**config.mk**
```make
export PLATFORM = ihp-sg13g2
export DESIGN_NAME = sisc_ifetch
export DESIGN_NICKNAME = d
export VERILOG_FILES = /design/src/rtl/sisc_ifetch.sv
export SDC_FILE = /design/constraint.sdc
export NUM_CORES = 1
export LEC_CHECK = 0
export BUFFER_PORTS_ARGS = -buffer_cell sg13g2_buf_1
export CAP_MARGIN = 20
export CORE_MARGIN = 18
export CORE_UTILIZATION = 40
export CTS_CLUSTER_SIZE = 6
export DETAILED_ROUTE_END_ITERATION = 7
export GPL_ROUTABILITY_DRIVEN = 0
export PLACE_DENSITY = 0.63
export SETUP_SLACK_MARGIN = 0.02
export SLEW_MARGIN = 20
export SYNTH_ARGS = -nofsm -noshare
export SYNTH_HDL_FRONTEND = slang
export SYNTH_SLANG_ARGS = --single-unit
export TNS_END_PERCENT = 50
```
**constraint.sdc**
```tcl
create_clock -name clk -period 2.73 [get_ports clk]
set_input_delay 0.546 -clock clk [delete_from_list [all_inputs] [get_ports clk]]
set_output_delay 0.546 -clock clk [all_outputs]
set_load 0.005 [all_outputs]
```
**src/rtl/sisc_ifetch.sv**
```systemverilog
// SISC instruction fetch unit: owns PC and IR, fetches through a req/ack
// handshake, decodes IR fields and applies BRA/BRR/BNE redirection.
//
// state | meaning
// IDLE  | no instruction held yet, waiting for fetch_req
// REQ   | read outstanding on imem, waiting for imem_ack
// HOLD  | IR holds an instruction; branch evaluation or next fetch allowed
module sisc_ifetch #(
    parameter int                ADDR_W   = 16,
    parameter int                DATA_W   = 32,
    parameter logic [ADDR_W-1:0] RESET_PC = '0
) (
    input  logic              clk,
    input  logic              rst,
    input  logic              fetch_req,
    input  logic              br_req,
    input  logic [3:0]        stat,
    output logic              imem_rd,
    output logic [ADDR_W-1:0] imem_addr,
    input  logic [DATA_W-1:0] imem_data,
    input  logic              imem_ack,
    output logic              ir_valid,
    output logic              busy,
    output logic [3:0]        opcode,
    output logic [3:0]        mm,
    output logic [3:0]        rd_addr,
    output logic [3:0]        rs_addr,
    output logic [3:0]        rt_addr,
    output logic [15:0]       imm,
    output logic [ADDR_W-1:0] pc,
    output logic              br_taken,
    output logic              halted
);

    typedef enum logic [1:0] {S_IDLE, S_REQ, S_HOLD} state_t;

    localparam logic [3:0] OP_BRA = 4'd4;
    localparam logic [3:0] OP_BRR = 4'd5;
    localparam logic [3:0] OP_BNE = 4'd6;
    localparam logic [3:0] OP_HLT = 4'd15;

    state_t            state_q, state_d;
    logic [ADDR_W-1:0] pc_q, pc_d;
    logic [ADDR_W-1:0] addr_q, addr_d;
    logic [DATA_W-1:0] ir_q, ir_d;
    logic              valid_q, valid_d;
    logic              rd_q, rd_d;
    logic              taken_q, taken_d;
    logic              halted_q, halted_d;
    logic              pend_q, pend_d;

    logic              cond;
    logic              br_hit;
    logic [ADDR_W-1:0] br_target;
    logic              issue;

    // Branch condition and target, evaluated against the already-incremented PC.
    always_comb begin
        cond      = |(ir_q[27:24] & stat);
        br_hit    = 1'b0;
        br_target = pc_q;
        case (ir_q[31:28])
            OP_BRA: begin
                br_hit    = (ir_q[27:24] == 4'd0) || cond;
                br_target = ADDR_W'(ir_q[15:0]);
            end
            OP_BRR: begin
                br_hit    = (ir_q[27:24] == 4'd0) || cond;
                br_target = pc_q + ADDR_W'($signed(ir_q[15:0]));
            end
            OP_BNE: begin
                br_hit    = !cond;
                br_target = ADDR_W'(ir_q[15:0]);
            end
            default: begin
                br_hit    = 1'b0;
                br_target = pc_q;
            end
        endcase
    end

    // Next-state logic: fetch handshake, branch redirect, deferred fetch.
    always_comb begin
        state_d  = state_q;
        pc_d     = pc_q;
        addr_d   = addr_q;
        ir_d     = ir_q;
        valid_d  = valid_q;
        rd_d     = rd_q;
        taken_d  = 1'b0;
        halted_d = halted_q;
        pend_d   = pend_q;
        issue    = 1'b0;
        case (state_q)
            S_IDLE: begin
                issue = fetch_req && !halted_q;
            end
            S_REQ: begin
                if (imem_ack) begin
                    ir_d    = imem_data;
                    pc_d    = pc_q + ADDR_W'(1);
                    valid_d = 1'b1;
                    rd_d    = 1'b0;
                    state_d = S_HOLD;
                    if (imem_data[31:28] == OP_HLT) begin
                        halted_d = 1'b1;
                    end
                end
            end
            S_HOLD: begin
                if (pend_q) begin
                    issue = 1'b1;
                end else if (br_req) begin
                    if (br_hit) begin
                        pc_d    = br_target;
                        taken_d = 1'b1;
                    end
                    // a fetch requested alongside the branch waits for the new PC
                    pend_d = fetch_req && !halted_q;
                end else begin
                    issue = fetch_req && !halted_q;
                end
            end
            default: begin
                state_d = S_IDLE;
            end
        endcase
        if (issue) begin
            state_d = S_REQ;
            rd_d    = 1'b1;
            addr_d  = pc_q;
            pend_d  = 1'b0;
        end
    end

    // State and datapath registers with synchronous reset.
    always_ff @(posedge clk) begin
        if (rst) begin
            state_q  <= S_IDLE;
            pc_q     <= RESET_PC;
            addr_q   <= '0;
            ir_q     <= '0;
            valid_q  <= 1'b0;
            rd_q     <= 1'b0;
            taken_q  <= 1'b0;
            halted_q <= 1'b0;
            pend_q   <= 1'b0;
        end else begin
            state_q  <= state_d;
            pc_q     <= pc_d;
            addr_q   <= addr_d;
            ir_q     <= ir_d;
            valid_q  <= valid_d;
            rd_q     <= rd_d;
            taken_q  <= taken_d;
            halted_q <= halted_d;
            pend_q   <= pend_d;
        end
    end

    assign imem_rd   = rd_q;
    assign imem_addr = addr_q;
    assign busy      = rd_q;
    assign ir_valid  = valid_q;
    assign pc        = pc_q;
    assign br_taken  = taken_q;
    assign halted    = halted_q;
    assign opcode    = ir_q[31:28];
    assign mm        = ir_q[27:24];
    assign rd_addr   = ir_q[23:20];
    assign rs_addr   = ir_q[19:16];
    assign rt_addr   = ir_q[15:12];
    assign imm       = ir_q[15:0];

endmodule

```
==> results.md <==
* Antenna-violating nets left at 0
* Starting Density at 0.411
* WP data arrival at 2.19 ns
* First-pass iteration count of the detailed router at 5
* Tap Cells at 0
* Synth area leader: dfrbpq_1
* Cts bufs inserted at 17
* Clk Latency, worst-skew pair at 0.30 ns
* Via count at 4358
* CP max-delay cell: dfrbpq_1
* Area share of the largest cell type after synthesis at 0.423
* CP Capture Type: flip-flop
* Synthesized instance count at 579
* CP Class: flip-flop to flip-flop
* Fin. Hold Viols at 0
* P&R area growth vs syn at 21.8%
* Largest cells by area after synthesis: dfrbpq_1 42%, nand2_1 11%, a21oi_1 8.6%
* Vias per cell at 5.61
* Syn avg cell area at 14.2 µm²
* IO Pins at 114
* Residual DRC at 0
* Iteration-0 DRC count of the detailed router at 182
* Crit-path max cell delay at 0.23 ns
* Max-fanout violation count at 1
* Placed insts at 751
* Non-filler cells, final at 777
* Max-slew violations at 0
* Max transition margin at 0.886
* YS warnings at 1
* Largest net degree at the start of global routing at 17
* Sw Share at 0.168
* Comb pwr share at 0.047
* Cell area after synthesis at 8220 µm²
* Setup crit start: pc[1]$_SDFFE_PP0P_
* Seq/Total Area, Yosys at 0.423
* CTS tree: done
* HPWL after DPL at 14400 µm
* Clk sink count at 71
* Final Skew at 0.0152 ns
* Area after DPL at 9220 µm²
* Cts hold-fix bufs at 0
* Pwr dens at 285 nW/µm²
* Longest Clk Path Bufs at 2
* Root Driver: buf_8
* Routed WL per cell at 23.1 µm
* Die W at 179 µm
* Fmax at 495 MHz
* Register share of total power at 0.511
* Buffers on Ports at 113
* DRT Wirelength at 17900 µm
* R2r startpoint: pc[1]$_SDFFE_PP0P_
* Final setup viols at 0
* Final Power at 0.00285 W
* Kind of cell adding the most delay to the critical path: compound AO/OA/AOI/OAI gates
* RSZ-0062 raised after global routing: false
* Post-route cell area at 10000 µm²
* Most frequent cells after synthesis: 130 x nand2_1, 78 x a21oi_1, 71 x dfrbpq_1, 44 x o21ai_1, 40 x nor2_1
* Reg clk slew, reported paths at 0.03 ns
* Clock Power Share at 0.441
* Share of cells above drive strength 1 at 0.0373
* HP Start: ir_valid$_SDFFE_PP0P_
* Synthesized flop and latch total at 71
* Failing checks: max-fanout violations
* Die area at 32200 µm²
* Nets@finish at 811
* WP buf/inv at 1
* Critical path cell sequence: buf_1 > a22oi_1 > o21ai_1 > nand4_1 > a21o_1 > nand3_1 > nand4_1 > nand3_1 > xor2_1 > mux2_1 > o21ai_1 > a21oi_1
* H-Tree Depth at 4
* N_diodes at 0
* Final Hold Slack at 0.289 ns
* DIE HEIGHT at 179 µm
* # resized after CTS at 0
* Outcome: complete, but fails checks
* Most common flop cell mapped by yosys: dfrbpq_1
* CP startpoint kind: flip-flop
* Worst-Margin Slew at 0.286 ns
* Rows at 37
* Total Routing Usage GR at 0.0774
* Initial antenna violation count at 0
* Max VDD drop at 6.64 mV
* Minimum clock period at 2.02 ns
* Fin crit share at 0.740
* Total Neg Setup Slack at 0 ns
* Total gr overflow at 0
* Vias in the first global route at 4303
* Switching pwr at 0.000480 W
* Max-cap viol count at 0
* Netlist cell types at 36
* Leakage at 659 nW
* Internal power at 0.00237 W
* First-pass GRT wire length at 28600 µm
* Dominant cell by count in the synthesized netlist: nand2_1
* Core area at 20000 µm²
* Worst Path Max Fanout at 8
* Post-CTS Setup Repair Bufs at 0
* HP Class: flip-flop to flip-flop
* CP Data Required Time at 2.89 ns
[cells by family (layout without fill, tap and decap cells)]
logic type / Yosys count / count (layout) / synth area share
flip-flops: 71 / 71 / 0.423
multiplexers: 4 / 4 / 0.00883
other: 1 / 71 / 0.000883
AND/OR/NAND/NOR: 265 / 265 / 0.267
AO/OA/AOI/OAI: 147 / 147 / 0.173
XOR/XNOR: 20 / 20 / 0.0353
buffers and inverters: 71 / 199 / 0.0916
[metrics by stage]
step | util | setup WS (ns)
after floorplan | - | 0.978
after global placement | 0.461 | 0.641
after detailed placement | 0.461 | 0.575
after CTS | 0.501 | 0.706
after global routing | 0.501 | 0.445
final | 0.501 | 0.710
[power by group through the flow]
| stage | Combinational (W) | Clock [W] | Sequential [W] |
|---|---|---|---|
| 6_report | 0.000135 | 0.00126 | 0.00146 |
| 5_1_grt | 0.000156 | 0.00133 | 0.00146 |
| 4_1_cts | 0.000135 | 0.00129 | 0.00146 |
| 3_5_place_dp | 0.000135 | 0 | 0.00147 |
| 3_3_place_gp | 0.000133 | 0 | 0.00147 |
| 2_1_floorplan | 0.0000926 | 0 | 0.00147 |
[layer usage]
layer,track usage,vias to the layer above,routed length (µm)
Metal4,0.00281,0,683
Metal1,-,2324,-
Metal2,0.204,1915,9890
Metal5,0,-,0
Metal3,0.113,119,7340
[worst min-delay path, cell delays in order (launching register included)]
cell,delay [ns]
dfrbpq_1,0.17
inv_1,0.03
a21oi_1,0.05
[cell usage in the layout (no fill, tap or decap), types with 6 or more instances in the layout]
master / instances
a22oi_1: 9
a21o_1: 7
buf_16: 16
buf_1: 160
nand2_1: 130
tiehi: 71
nor2_1: 40
nand3_1: 23
and3_1: 6
a221oi_1: 9
nand4_1: 6
a21oi_1: 78
xnor2_1: 17
nor3_1: 14
dfrbpq_1: 71
and2_1: 10
nor2b_1: 7
inv_1: 20
o21ai_1: 44
[path summary, 6_finish.rpt]
kind,slack (ns),end,depth (start not counted)
min reg2reg,0.29,ir_valid$_SDFFE_PP0P_,2
min,0.29,ir_valid$_SDFFE_PP0P_,2
max reg2reg,0.71,pc[13]$_SDFFE_PP0P_,12
max,0.71,pc[13]$_SDFFE_PP0P_,12
[final cells by class]
| type | instances | area (µm²) |
|---|---|---|
| inverter | 12 | 70.8 |
| tie | 71 | 515 |
| clock buffer | 17 | 749 |
| timing repair buffer | 161 | 1170 |
| multi-input combinational | 436 | 3980 |
| fill | 1231 | 9990 |
| sequential | 71 | 3480 |
| clock inverter | 9 | 49.0 |
[sequential cells by signal, indices dropped and copies added, names as in the netlist]
register,cells
br_taken,1
busy,1
halted,1
imem_addr,16
ir_q,32
ir_valid,1
pc,16
pend_q,1
state_q,2
Note: power is estimated with default switching activity, not from simulation.
